File: src/rtl/alu_mc_pkg.sv
// Shared constants and types for the multi-cycle ALU: op-code encoding and FSM states.
package alu_pkg;

    localparam int OP_W = 4;

    // Op codes 0..4 keep the legacy 3-bit select encoding; 11..15 are illegal.
    typedef enum logic [OP_W-1:0] {
        OP_ADD  = 4'd0,
        OP_SUB  = 4'd1,
        OP_AND  = 4'd2,
        OP_OR   = 4'd3,
        OP_XOR  = 4'd4,
        OP_SLL  = 4'd5,
        OP_SRL  = 4'd6,
        OP_SRA  = 4'd7,
        OP_SLT  = 4'd8,
        OP_SLTU = 4'd9,
        OP_MUL  = 4'd10
    } op_e;

    typedef enum logic {
        ST_IDLE     = 1'b0,
        ST_MUL_BUSY = 1'b1
    } state_e;

endpackage

File: src/rtl/alu_mc_if.sv
// Operand/result handshake bundle between decode, the ALU and the writeback register.
interface alu_mc_if #(parameter int WIDTH = 32);

    logic                     in_valid;
    logic                     in_ready;
    logic [alu_pkg::OP_W-1:0] op;
    logic [WIDTH-1:0]         a;
    logic [WIDTH-1:0]         b;
    logic                     out_valid;
    logic                     out_ready;
    logic [WIDTH-1:0]         result;
    logic                     zero;
    logic                     err;
    logic                     busy;

    // The ALU side.
    modport slave (
        input  in_valid, op, a, b, out_ready,
        output in_ready, out_valid, result, zero, err, busy
    );

    // The decode/writeback side that drives operands and consumes results.
    modport master (
        output in_valid, op, a, b, out_ready,
        input  in_ready, out_valid, result, zero, err, busy
    );

endinterface

File: src/rtl/alu_mc_mul_iter.sv
// Shift-add multiplier: one partial product per cycle, WIDTH cycles from start to done.
module alu_mul_iter #(
    parameter int WIDTH = 32
) (
    input  logic             clk,
    input  logic             rst_n,
    input  logic             start_i,
    input  logic [WIDTH-1:0] a_i,
    input  logic [WIDTH-1:0] b_i,
    output logic             done_o,
    output logic [WIDTH-1:0] product_o
);

    localparam int CW = $clog2(WIDTH);
    localparam logic [CW-1:0] LAST = CW'(WIDTH - 1);

    logic [CW-1:0]    count_q;
    logic             running_q;
    logic [WIDTH-1:0] acc_q;
    logic [WIDTH-1:0] mcand_q;
    logic [WIDTH-1:0] mplier_q;
    logic [WIDTH-1:0] accNext;

    // Partial-product add for the current multiplier bit; on the last step this is the product.
    always_comb begin
        accNext = acc_q + (mplier_q[0] ? mcand_q : '0);
    end

    // Load operands on start, then shift multiplicand left and multiplier right each cycle.
    always_ff @(posedge clk or negedge rst_n) begin
        if (!rst_n) begin
            count_q   <= '0;
            running_q <= 1'b0;
            acc_q     <= '0;
            mcand_q   <= '0;
            mplier_q  <= '0;
        end else if (start_i) begin
            count_q   <= '0;
            running_q <= 1'b1;
            acc_q     <= '0;
            mcand_q   <= a_i;
            mplier_q  <= b_i;
        end else if (running_q) begin
            acc_q    <= accNext;
            mcand_q  <= mcand_q << 1;
            mplier_q <= mplier_q >> 1;
            count_q  <= count_q + 1'b1;
            if (count_q == LAST) begin
                running_q <= 1'b0;
            end
        end
    end

    assign done_o    = running_q && (count_q == LAST);
    assign product_o = accNext;

endmodule

File: src/rtl/alu_mc.sv
// Multi-cycle execute-stage ALU with valid/ready handshakes and a registered result.
// Optional feature macro ALU_MUL_EN: builds the iterative multiplier for OP_MUL;
// without it OP_MUL is reported as illegal and busy is tied low.
module alu_mc
    import alu_pkg::*;
#(
    parameter int WIDTH = 32
) (
    input  logic     clk,
    input  logic     rst_n,
    alu_mc_if.slave  bus
);

    localparam int SHW = $clog2(WIDTH);

    logic [WIDTH-1:0] result_q;
    logic             zero_q;
    logic             err_q;
    logic             outValid_q;
    logic             inReady;
    logic             busyFlag;
    logic             accept;
    logic             acceptAlu;
    logic [WIDTH-1:0] aluRes;
    logic             legal;
    logic [SHW-1:0]   shamt;

    // Single-cycle operations and legality decode from the presented operands.
    always_comb begin
        aluRes = '0;
        legal  = 1'b1;
        shamt  = bus.b[SHW-1:0];
        case (bus.op)
            OP_ADD:  aluRes = bus.a + bus.b;
            OP_SUB:  aluRes = bus.a - bus.b;
            OP_AND:  aluRes = bus.a & bus.b;
            OP_OR:   aluRes = bus.a | bus.b;
            OP_XOR:  aluRes = bus.a ^ bus.b;
            OP_SLL:  aluRes = bus.a << shamt;
            OP_SRL:  aluRes = bus.a >> shamt;
            OP_SRA:  aluRes = $signed(bus.a) >>> shamt;
            OP_SLT:  aluRes = WIDTH'($signed(bus.a) < $signed(bus.b));
            OP_SLTU: aluRes = WIDTH'(bus.a < bus.b);
`ifdef ALU_MUL_EN
            OP_MUL:  aluRes = '0;
`endif
            default: legal  = 1'b0;
        endcase
    end

    assign accept = bus.in_valid && inReady;

`ifdef ALU_MUL_EN
    state_e           state_q;
    state_e           state_d;
    logic             isMul;
    logic             mulDone;
    logic [WIDTH-1:0] mulProduct;

    assign isMul     = (bus.op == OP_MUL);
    assign acceptAlu = accept && !isMul;

    alu_mul_iter #(.WIDTH(WIDTH)) u_mul (
        .clk       (clk),
        .rst_n     (rst_n),
        .start_i   (accept && isMul),
        .a_i       (bus.a),
        .b_i       (bus.b),
        .done_o    (mulDone),
        .product_o (mulProduct)
    );

    // State register; reset aborts any multiply in flight.
    always_ff @(posedge clk or negedge rst_n) begin
        if (!rst_n) begin
            state_q <= ST_IDLE;
        end else begin
            state_q <= state_d;
        end
    end

    // Enter MUL_BUSY on an accepted multiply, leave on the final iteration.
    always_comb begin
        state_d = state_q;
        case (state_q)
            ST_IDLE:     if (accept && isMul) state_d = ST_MUL_BUSY;
            ST_MUL_BUSY: if (mulDone)         state_d = ST_IDLE;
            default:     state_d = ST_IDLE;
        endcase
    end

    // Handshake outputs depend only on state, the output register and out_ready.
    always_comb begin
        inReady  = rst_n && (state_q == ST_IDLE) && (!outValid_q || bus.out_ready);
        busyFlag = (state_q == ST_MUL_BUSY);
    end
`else
    assign acceptAlu = accept;

    // Without the multiplier the block is always idle; only the output register stalls it.
    always_comb begin
        inReady  = rst_n && (!outValid_q || bus.out_ready);
        busyFlag = 1'b0;
    end
`endif

    // Output register: load on a single-cycle accept or multiply completion, hold under backpressure.
    always_ff @(posedge clk or negedge rst_n) begin
        if (!rst_n) begin
            result_q   <= '0;
            zero_q     <= 1'b0;
            err_q      <= 1'b0;
            outValid_q <= 1'b0;
        end else if (acceptAlu) begin
            result_q   <= legal ? aluRes : '0;
            zero_q     <= legal ? (aluRes == '0) : 1'b1;
            err_q      <= !legal;
            outValid_q <= 1'b1;
`ifdef ALU_MUL_EN
        end else if (mulDone) begin
            result_q   <= mulProduct;
            zero_q     <= (mulProduct == '0);
            err_q      <= 1'b0;
            outValid_q <= 1'b1;
`endif
        end else if (outValid_q && bus.out_ready) begin
            outValid_q <= 1'b0;
        end
    end

    assign bus.in_ready  = inReady;
    assign bus.busy      = busyFlag;
    assign bus.out_valid = outValid_q;
    assign bus.result    = result_q;
    assign bus.zero      = zero_q;
    assign bus.err       = err_q;

endmodule

File: src/flat_wrapper.sv
// flat-port wrapper written by rule: the top's interface ports become plain ports
module alu_mc_flat import alu_pkg::*;
#(
    parameter int WIDTH = 32
)
  (clk, rst_n, bus_in_valid, bus_op, bus_a, bus_b, bus_out_ready, bus_in_ready, bus_out_valid, bus_result, bus_zero, bus_err, bus_busy);
  alu_mc_if #(.WIDTH(WIDTH)) bus_i ();
  input  logic clk;
  input  logic rst_n;
  input wire logic [$bits(bus_i.in_valid)-1:0] bus_in_valid;
  input wire logic [$bits(bus_i.op)-1:0] bus_op;
  input wire logic [$bits(bus_i.a)-1:0] bus_a;
  input wire logic [$bits(bus_i.b)-1:0] bus_b;
  input wire logic [$bits(bus_i.out_ready)-1:0] bus_out_ready;
  output wire logic [$bits(bus_i.in_ready)-1:0] bus_in_ready;
  output wire logic [$bits(bus_i.out_valid)-1:0] bus_out_valid;
  output wire logic [$bits(bus_i.result)-1:0] bus_result;
  output wire logic [$bits(bus_i.zero)-1:0] bus_zero;
  output wire logic [$bits(bus_i.err)-1:0] bus_err;
  output wire logic [$bits(bus_i.busy)-1:0] bus_busy;
  assign bus_i.in_valid = bus_in_valid;
  assign bus_i.op = bus_op;
  assign bus_i.a = bus_a;
  assign bus_i.b = bus_b;
  assign bus_i.out_ready = bus_out_ready;
  assign bus_in_ready = bus_i.in_ready;
  assign bus_out_valid = bus_i.out_valid;
  assign bus_result = bus_i.result;
  assign bus_zero = bus_i.zero;
  assign bus_err = bus_i.err;
  assign bus_busy = bus_i.busy;
  alu_mc #(.WIDTH(WIDTH)) u_core (.clk(clk), .rst_n(rst_n), .bus(bus_i));
endmodule
File: config.mk
export PLATFORM = ihp-sg13g2
export DESIGN_NAME = alu_mc_flat
export DESIGN_NICKNAME = d
export VERILOG_FILES = /design/src/rtl/alu_mc_pkg.sv /design/src/rtl/alu_mc_if.sv /design/src/rtl/alu_mc_mul_iter.sv /design/src/rtl/alu_mc.sv /design/src/flat_wrapper.sv
export SDC_FILE = /design/constraint.sdc
export NUM_CORES = 1
export LEC_CHECK = 0
export BUFFER_PORTS_ARGS = -buffer_cell sg13g2_buf_2
export CORE_UTILIZATION = 64
export CTS_CLUSTER_SIZE = 6
export DETAILED_ROUTE_END_ITERATION = 10
export PLACE_DENSITY = 0.94
export SYNTH_ARGS = -nofsm -noshare
export SYNTH_HDL_FRONTEND = slang
export SYNTH_SLANG_ARGS = --single-unit
File: constraint.sdc
create_clock -name clk -period 3.27 [get_ports clk]
set_input_delay 0.1635 -clock clk [delete_from_list [all_inputs] [get_ports clk]]
set_output_delay 0.1635 -clock clk [all_outputs]
set_load 0.02 [all_outputs]
[Word-level counts from Yosys, hierarchy flattened]
Cells that the tools add are included.
Operators by class
  add/subtract/negate cells: 2
  mux-type cells: 6
  shift-type cells: 3
  reduce and logical (&&, ||, !) cells: 10
  equality and inequality tests: 9
  bitwise operators: 3
  $lt $le $gt $ge: 2
Operators with widths (count)
  $pmux W32 S10: 1
  $lt A32 B32 Y1: 2
  $add A32 B32 Y32: 1
  $and A32 B32 Y32: 1
  $logic_not A32 Y1: 1
  $mux W32: 1
  $or A32 B32 Y32: 1
  $shl A32 B5 Y32: 1
  $shr A32 B5 Y32: 1
  $sshr A32 B5 Y32: 1
  $sub A32 B32 Y32: 1
  $xor A32 B32 Y32: 1
  $eq A4 B3 Y1 const B: 4
  $reduce_or A10 Y1: 1
  $eq A4 B2 Y1 const B: 2
  $eq A4 B4 Y1 const B: 2
  $eq A4 B1 Y1 const B: 1
  $logic_not A4 Y1: 1
  $mux W1: 4
  $logic_and A1 B1 Y1: 3
  $logic_not A1 Y1: 2
  $reduce_bool A2 Y1: 1
  $logic_or A1 B1 Y1: 1
Word-level totals
  flip-flop bits (word level): 35
  input port bits: 72

[Logic depth before layout (Yosys ltp)]
Gate-level depths: netlist of the first run.
  depth after elaboration: 5
  gate-level depth with buffers: 23
  gate-level depth less buffers: 17

[Worst setup path after synthesis of the first run]
OpenSTA, ideal clock, no wires.
  path type: in2reg
  start: in bus_b[0]
  end: reg u_core.zero_q (netlist: u_core.bus.zero)
  slack: 0.407 ns
  stages on the path: 17
  required time: 3.142 ns
  data arrival time: 2.735 ns
  cell sequence: buf_8 -> buf_2 -> buf_2 -> buf_2 -> buf_1 -> buf_1 -> mux4_1 -> mux2_1 -> mux2_1 -> nand2_1 -> nand3_1 -> a221oi_1 -> nand4_1 -> nor4_2 -> and4_1 -> nand4_1 -> o21ai_1
On the way
  cells in the longest elaborated chain, start to end: 4
RTL lines
  start: declaration: line flat_wrapper.sv:13  | input wire logic [$bits(bus_i.b)-1:0] bus_b;
  $sub A32 B32 Y32, or another cell as far along: line alu_mc.sv:35  | OP_SUB: aluRes = bus.a - bus.b;
  $pmux W32 S10 *: line alu_mc.sv:33  | case (bus.op)
  $logic_not A32 Y1 *: line alu_mc.sv:116  | zero_q <= legal ? (aluRes == '0) : 1'b1;
  $mux W1 *: line alu_mc.sv:116
  end signal: assignment: line alu_mc.sv:116
  end: declaration: line alu_mc.sv:17  | logic zero_q;
Mark *: on every way between the ends. The rest lies on a longest branch, timed or not.
A chain may end at the register's enable or synchronous reset.

[Worst setup path in the final report of the first run]
Same ends and word-level chain as after synthesis.

==> impl_summary.md, run 1 <==
Floorplan
The height of the chip is 205.5 um. The initial standard-cell utilization of the core is between 60% and 70%. The full die area is 42240 sq um. In this run the core area contains 44 standard-cell rows. Measured along the x axis, the die boundary spans between 200 and 250 um. The boundary pin count is roughly 110.

In this run the standard cell core region covers 28260 sq um. The tap cell count is 0.

Synthesis
Among all flip-flop cells after synthesis, the most frequent one is dfrbpq_1. After synthesis, the largest area contributor takes up 9.827% of total cell area. The synthesis warning total is 1. The number of different library cells used by synthesis comes to 45. The commonest cells after synthesis are 197 x o21ai_1, 174 x nand2_1, 165 x buf_1. The synthesized design contains 35 register bits. Synthesis produced about 1600 cells.

In the post-synthesis netlist, the biggest area contributors are mux4_1 9.8%, o21ai_1 9.6%, dfrbpq_1 9.2%. The library cell with the largest summed area after synthesis is mux4_1. The most frequent cell after synthesis is o21ai_1. Sequential elements use 9.213% of the synthesized area.

The synthesized area per cell is 11.79 sq um. The net count of the mapped netlist is between 1500 and 2000. After synthesis the cells add up to ~19000 sq um.

STA
Setup repair after global routing left no endpoint under its margin. Adding up every negative setup slack in the final design gives 0 ns. Setup violations remaining at the end of the flow were counted as 0.

The max-slew violation count was 0. The worst slew margin relative to its limit is about four fifths. Between clock sinks in the finished design, the worst skew comes to about 0.0019 ns. The number of hold-slack violations in the final timing report is 0.

For this run, the top clock speed supported by timing is roughly 320 MHz. The final period demand of the worst path is between 3 and 4 ns. The number of max-fanout violations in the final report is 0. The pin slew with the least headroom to its limit is 0.5506 ns.

Dividing the final minimum period by the clock period gives between 90% and 100%.

Global routing
Entering global routing, the biggest net connects 9 pins. The via count of the first global-routing pass is about 12000. The total global routing overflow is 0. The total global routing track utilization is about 16%. The global-route wire length before repair is between 80000 and 90000 um. The initial antenna violation count is 0.

Setup path
The largest delay contributor family on the critical path is simple AND/OR/NAND/NOR gates. STA classifies the critical path startpoint as a primary input. The signal on the critical path passes through buf_2 -> buf_2 -> buf_1 -> buf_1 -> mux4_1 -> mux2_1 -> nand2_1 -> a21oi_1 -> or3_1 -> a21oi_1 -> nand4_1 -> nor3_1 -> and3_1 -> nand4_1 -> nor4_2 -> and4_1 -> nand4_1 -> o21ai_1. The register-to-register setup slack is between 0.9 and 1 ns. The worst setup path is of the in -> reg kind.

Among the stages of the critical path, the cell type that occurs most often is nand4_1. The endpoint identified for the worst register-to-register timing path is u_core.bus.zero. The largest fanout on the critical path is 8. The largest incremental delay on the critical path is 0.33 ns. The buffers plus inverters on the worst setup path is 4.

The data arrival time of the worst path is about 3.2 ns. The reg-to-reg critical path startpoint is u_core.bus.out_valid. The number of cells on the worst reg-to-reg path is 14. The slowest stage of the critical path is the buf_1 cell. STA puts the critical path data required time at about 3.3 ns. STA classifies the critical path endpoint as a register.

Detailed routing
The total length of routed Metal4 wires is between 7000 and 8000 um. Using the TritonRoute via totals, the vias-per-cell ratio works out to slightly below 8. The number of remaining DRC errors is 0. The Metal3 layer wire length in the routed design is about 22000 um. After detailed routing, the average wire length per cell comes to 31.28 um. The detailed-route via count is 13018. Once detail routing completed, the nets flagged for antenna violations numbered 0. The first TritonRoute pass finished after 5 iterations. The routed length on Metal2 is 20990 um.

For this block, the routed nets add up to between 50000 and 60000 um of wire. The first-iteration detailed-routing DRC count is about 1900.

Status
The flow ran to the end, and the final reports show no timing, DRC or antenna violations.

Layout
The number of antenna repair diodes is 0. Compared with the post-synthesis result, the final layout area differs by 1.199%. The net count of the finished layout is ~1700. The share of post-route cells with drive strength above 1 is under 10%.

CTS
At the later pin of the worst-skew pair, clock insertion delay measures between 0.15 and 0.2 ns. Clock tree synthesis found a total of 35 sinks. The number of levels in the clock H-tree is 3. The CTS tree is built. TritonCTS created 9 clock buffers. The clock tree buffer depth is 2.

The count of cells resized by post-cts repair is 0. The clock transition at the registers of the reported paths is 0.03 ns. Clock tree synthesis selected as its root buffer the cell buf_8.

Hold path
The number of stages on the worst hold path is 3. The tightest min-delay check is of the in -> reg type. For hold timing, the worst endpoint is u_core.bus.err. The startpoint identified for the worst hold timing path is bus_op[3].

Flow run
The max-capacitance violation count is 0.

Power
The post-route total power is approximately 2.2 mW. Dividing total power by cell area gives a power density of 114.4 nW/um^2. The analysis attributes to cell leakage a power of 696.1 nW.

Across the VDD grid, the largest voltage drop is between 2000 and 2500 uV.

Placed design
The wire-length estimate of the detail-placed layout is between 40000 and 50000 um. The placer congestion estimate is 0.7182. The count of buffers added on input and output ports is around 110.
[how the worst max path moves through the flow]
stage	startpoint	endpoint	slack [ns]	depth (start not counted)
2_1_floorplan	bus_b[0]	u_core.bus.zero	0.41	17
3_3_place_gp	bus_a[0]	u_core.bus.zero	0.12	18
3_5_place_dp	bus_b[0]	u_core.bus.zero	0.03	18
4_1_cts	bus_b[0]	u_core.bus.zero	0.21	18
5_1_grt	bus_a[0]	u_core.bus.zero	0.0007	20
6_report	bus_b[0]	u_core.bus.zero	0.16	18
[cell usage in the layout, fill, tap and decap left out, drive strengths merged]
master	instances
dfrbpq	35
mux4	48
a21oi	132
or3	13
nand2	175
or2	19
o21ai	197
nor2b	32
xor2	17
nor4	16
a221oi	58
nand2b	45
or4	8
mux2	82
nand3	52
nand4	24
nor2	129
inv	49
xnor2	32
nor3	45
a22oi	33
buf	314
a21o	20
and2	63
nand3b	6
tielo	1
and3	11
and4	9
[per-stage QoR]
step,setup WS [ns],utilization (%),area [sq um],hold WS [ns],instances
final,0.1627,66.65,18840,0.2226,1665
after global placement,0.1173,65.77,18590,0.2713,1650
after floorplan,0.4075,-,18610,0.2605,1579
after global routing,0.0006948,66.65,18840,0.2232,1665
after detailed placement,0.03250,65.77,18590,0.2771,1650
after CTS,0.2096,66.62,18830,0.2195,1664
[power by group]
group | switching, mW | total, mW | internal (mW)
sequential | 0.0269 | 0.699 | 0.672
combinational | 0.683 | 1.13 | 0.446
clock | 0.121 | 0.327 | 0.206
[state kept, by name, indices dropped and copies added, names as in the netlist]
| register | cells |
|---|---|
| u_core.bus.out_valid | 1 |
| u_core.bus.err | 1 |
| u_core.bus.result | 32 |
| u_core.bus.zero | 1 |
[cells by family (layout without fill, tap and decap cells)]
kind of cell	Yosys count	after routing	synth area share, %
multiplexers	130	130	17.82
buffers and inverters	277	363	14.49
flip-flops	35	35	9.213
AO/OA/AOI/OAI	440	440	24.01
other	1	1	0.03900
XOR/XNOR	49	49	3.822
AND/OR/NAND/NOR	647	647	30.61
[worst min-delay path: cells and delay by family]
family	cells	cell delay (ns)
compound gates	2	0.11
buf+inv	1	0.08
[routing by layer]
layer / part of all wire [%] / GRT usage [%] / vias to the layer above
Metal4: 15 / 3.069 / 112
Metal5: 2.3 / 0.7494 / -
Metal1: - / - / 5806
Metal2: 40 / 38.94 / 5765
Metal3: 42 / 23.71 / 1335
[area by class of cell]
cell class / instances / area, sq um
clock buffer: 9 / 212.3
clock inverter: 5 / 27.22
fill: 1475 / 9426
inverter: 44 / 250.4
multi-input combinational: 1266 / 14190
sequential: 35 / 1715
tie: 1 / 7.258
timing repair buffer: 305 / 2429
[what timing repair did]
| action | in CTS | in global routing |
|---|---|---|
| setup buffers | 0 | 1 |
| setup endpoints to repair | 0 | 1 |
| hold endpoints to repair | 0 | 0 |
| hold buffers | 0 | 0 |
No activity file was read; power rests on OpenSTA's default activity.
==> inputs of run 2 (changes only) <==
--- a/config.mk
+++ b/config.mk
@@ -5,8 +5,10 @@
 export SDC_FILE = /design/constraint.sdc
 export NUM_CORES = 1
 export LEC_CHECK = 0
+export ABC_AREA = 1
 export BUFFER_PORTS_ARGS = -buffer_cell sg13g2_buf_2
-export CORE_UTILIZATION = 64
+export CORE_MARGIN = 20
+export CORE_UTILIZATION = 63
 export CTS_CLUSTER_SIZE = 6
 export DETAILED_ROUTE_END_ITERATION = 10
 export PLACE_DENSITY = 0.94
==> impl_summary.md, run 2 <==
Setup path
The worst setup path is captured at a register. The reg-to-reg critical path startpoint is u_core.bus.out_valid. The worst setup path is launched from a primary input.

Among all stages on the critical path, the largest delay is contributed by o21ai_1. The cell repeated most along the worst path is buf_1. The data arrival time of the worst path is roughly 3.6 ns. The first element of the critical path is bus_b[0].

The required arrival time at the worst endpoint is 3.31 ns. The cell family contributing the most delay on the critical path is buffers and inverters. The worst setup path is of the in -> reg kind.

The register-to-register setup slack is -0.25 ns. The largest fanout on the critical path is 8. The depth of the worst register-to-register path is 36. Together, buffers and inverters on the worst path number 30. The end of the worst register-to-register path is u_core.bus.zero. The largest single stage delay on the critical path is around 0.20 ns.

Synthesis
The most frequent cell after synthesis is nand2_1. For this run, the number of Yosys warnings is 1. After technology mapping, the gate count stands at 1598. The post-synthesis sequential element count is 35. By area, the combinational part of the netlist is dominated by simple AND/OR/NAND/NOR gates. The sequential cell area fraction in the yosys report is 11.01%. The share of Yosys cell area claimed by the top area cell type is approximately 15%. The multiplexer fraction of the synthesized cell area is around 4.7%. After Yosys synthesis, XOR and XNOR cells account for around 1.3% of the synthesized area. Counting every net in the synthesized netlist gives roughly 1700.

The fraction of the mapped netlist area in simple logic gates is between 40% and 50%. Summing every instance area after synthesis gives roughly 16000 sq um. The synthesized area per cell is 9.744 sq um. The number of distinct library cell variants in the gate-level netlist after synthesis is 37.

The library cell with the largest summed area after synthesis is nand2_1. The post-synthesis compound-gate area fraction is 23.89%. Ranked by instance count, the synthesized netlist is headed by 313 x nand2_1, 200 x nor2_1, 179 x inv_1. By area the synthesized netlist is led by nand2_1 15%, dfrbpq_1 11%, a21oi_1 10%.

The flip-flop cell with the highest count after synthesis is dfrbpq_1.

CTS
After clock tree synthesis, the clock-pin slew on the worst setup and hold paths is 0.03 ns. The number of sinks driven by the clock tree is 35. Counting the buffers created by CTS gives 9. At the later pin of the worst-skew pair, clock insertion delay measures around 0.17 ns. The cell sitting at the root of the clock tree is a buf_8.

TritonCTS built the clock tree. The clock tree buffer depth is 2. The number of levels in the clock H-tree is 3. The number of hold buffers added after CTS is 0.

Placed design
Port buffering added 107 buffers. The worst slack at placement is -0.3103 ns. The HPWL after detailed placement is ~43000 um. The placer congestion estimate is between 0.6 and 0.7.

Global routing
Entering global routing, the biggest net connects 9 pins. The total global routing track utilization is roughly 17%. The total global routing overflow is 0. The via count of the first global-routing pass is roughly 12000. The initial antenna violation count was 0. The first global-routing pass estimated roughly 79000 um of wire.

Layout
Compared with the post-synthesis result, the final layout area differs by 21.88%. In the layout the commonest cells are 347 x buf_1, 301 x nand2_1, 193 x nor2_1, 181 x inv_1, 154 x a21oi_1. The area taken by multi-input logic gates is around 12000 sq um. The number of antenna repair diodes is 0. The most common library cell in the layout ignoring fill and taps is buf_1.

The area occupied by registers is between 1500 and 2000 sq um. The register with the most flip-flops in the layout has 32 of them. The number of fill cells is roughly 870. The core occupancy in the finished layout is between 70% and 80%. The share of post-route cells with drive strength above 1 is roughly 16%.

In the final design database the tool counted 2080 nets.

Detailed routing
The detailed-route via count is between 15000 and 20000. The post-detailed-route count of antenna-violating nets is 0. The first detailed-routing pass ran for 10 iterations. After detailed routing, the number of remaining DRC violations is 0. The routed design has ~60000 um of wire. The average routed wire per standard cell is about 30 um. The first-iteration detailed-routing DRC count is between 2000 and 3000. After detailed routing, the number of vias per cell comes to 7.485.

STA
The pin slew with the least headroom to its limit is between 0.3 and 0.4 ns. The final period demand of the worst path is approximately 3.6 ns. The timing-limited maximum frequency is about 280 MHz.

The final cycle utilization of the critical path is 109.7%. The number of hold-slack violations in the final timing report was 0. The clock arrives with 0.002176 ns of skew. In the post-route analysis, the smallest setup slack over all paths is -0.3182 ns. Setup repair after global routing could not meet its margin everywhere.

The max-slew violation count is 0. The worst slew margin relative to its limit is between 80% and 90%. The number of max-fanout violations in the final report came to 0. The final setup violation count is 3.

Floorplan
The die is just under 200 um tall. The tap cell count is 0. After floorplanning, the core was sized to cover roughly 24000 sq um. After floorplanning, the core was divided into 40 placement rows.

The boundary pin count is between 100 and 150. The full die area is just under 40000 sq um. The initial standard-cell utilization of the core is around two thirds. The horizontal die dimension is about 200 um.

Flow run
The tool flagged a number of max-cap violations equal to 0.

Power
VDD sags by at most roughly 5200 uV. The total power per unit cell area is about 110 nW/um^2. The leakage power total is 466.2 nW.

Status
The flow ran to the end, but the final reports show violations. The checks that failed: setup timing.

Hold path
The min-delay analysis places its worst path in the category in -> async.
[run 2: cell count changes after synthesis, moves of 42 or more]
| cell | change |
|---|---|
| inv_1 | +139 |
| nand3_1 | +57 |
| buf_1 | -115 |
| mux4_1 | -48 |
| a21oi_1 | +44 |
| nand2_1 | +139 |
| o21ai_1 | -51 |
| mux2_1 | -42 |
| nand2_2 | +81 |
| nor2_1 | +73 |
| and2_1 | -57 |
[run 2: routing by layer]
| layer | vias to the layer above | wire length, um | track usage [%] |
|---|---|---|---|
| Metal1 | 6073 | - | - |
| Metal2 | 6323 | 21430 | 41.00 |
| Metal3 | 2206 | 21350 | 24.26 |
| Metal4 | 450 | 16400 | 6.779 |
| Metal5 | - | 2148 | 0.3579 |
[run 2: power by group]
part / internal [mW] / switching [mW]
clock network: 0.206 / 0.127
logic: 0.404 / 0.719
registers: 0.679 / 0.0305
total: 1.29 / 0.876
[run 2: worst max-delay path by stage]
stage | depth (start not counted) | end
CTS | 35 | u_core.bus.zero
detailed placement | 38 | u_core.bus.zero
global route | 38 | u_core.bus.zero
floorplan | 36 | u_core.bus.zero
finish | 40 | u_core.bus.result[6]
global placement | 39 | u_core.bus.zero
[run 2: kinds of logic after synthesis]
family | after synthesis
AND/OR/NAND/NOR | 839
AO/OA/AOI/OAI | 383
buffers and inverters | 286
multiplexers | 40
flip-flops | 35
XOR/XNOR | 14
other | 1
[run 2: area by class of cell]
type,count,share of cell area (%)
multi-input cells,1276,62.37
repair buffers,497,21.77
clock inverters,5,0.1434
inverters,188,5.526
flip-flops and latches,35,9.034
tie cells,1,0.03824
clock buffers,9,1.119
[run 2: timing repair]
action / 4_1_cts / 5_1_grt
endpoints found under the setup margin: 1 / 8
resized for setup: 9 / 56
pin swaps: 5 / 32
setup buffers: 18 / 61
[run 2: metrics by stage]
step                      setup TNS (ns)  cell area, sq um  power, mW  cells  hold slack [ns]
after detailed placement         -0.5265             17840      1.665   1918           0.2951
after CTS                              0             18250      2.010   1950           0.1824
after global routing              -1.174             18980      2.238   2011           0.2014
after global placement          -0.03096             17830      1.621   1917           0.2784
final                            -0.6602             18980      2.166   2011           0.2055
after floorplan                        0             15570      1.302   1598           0.2605
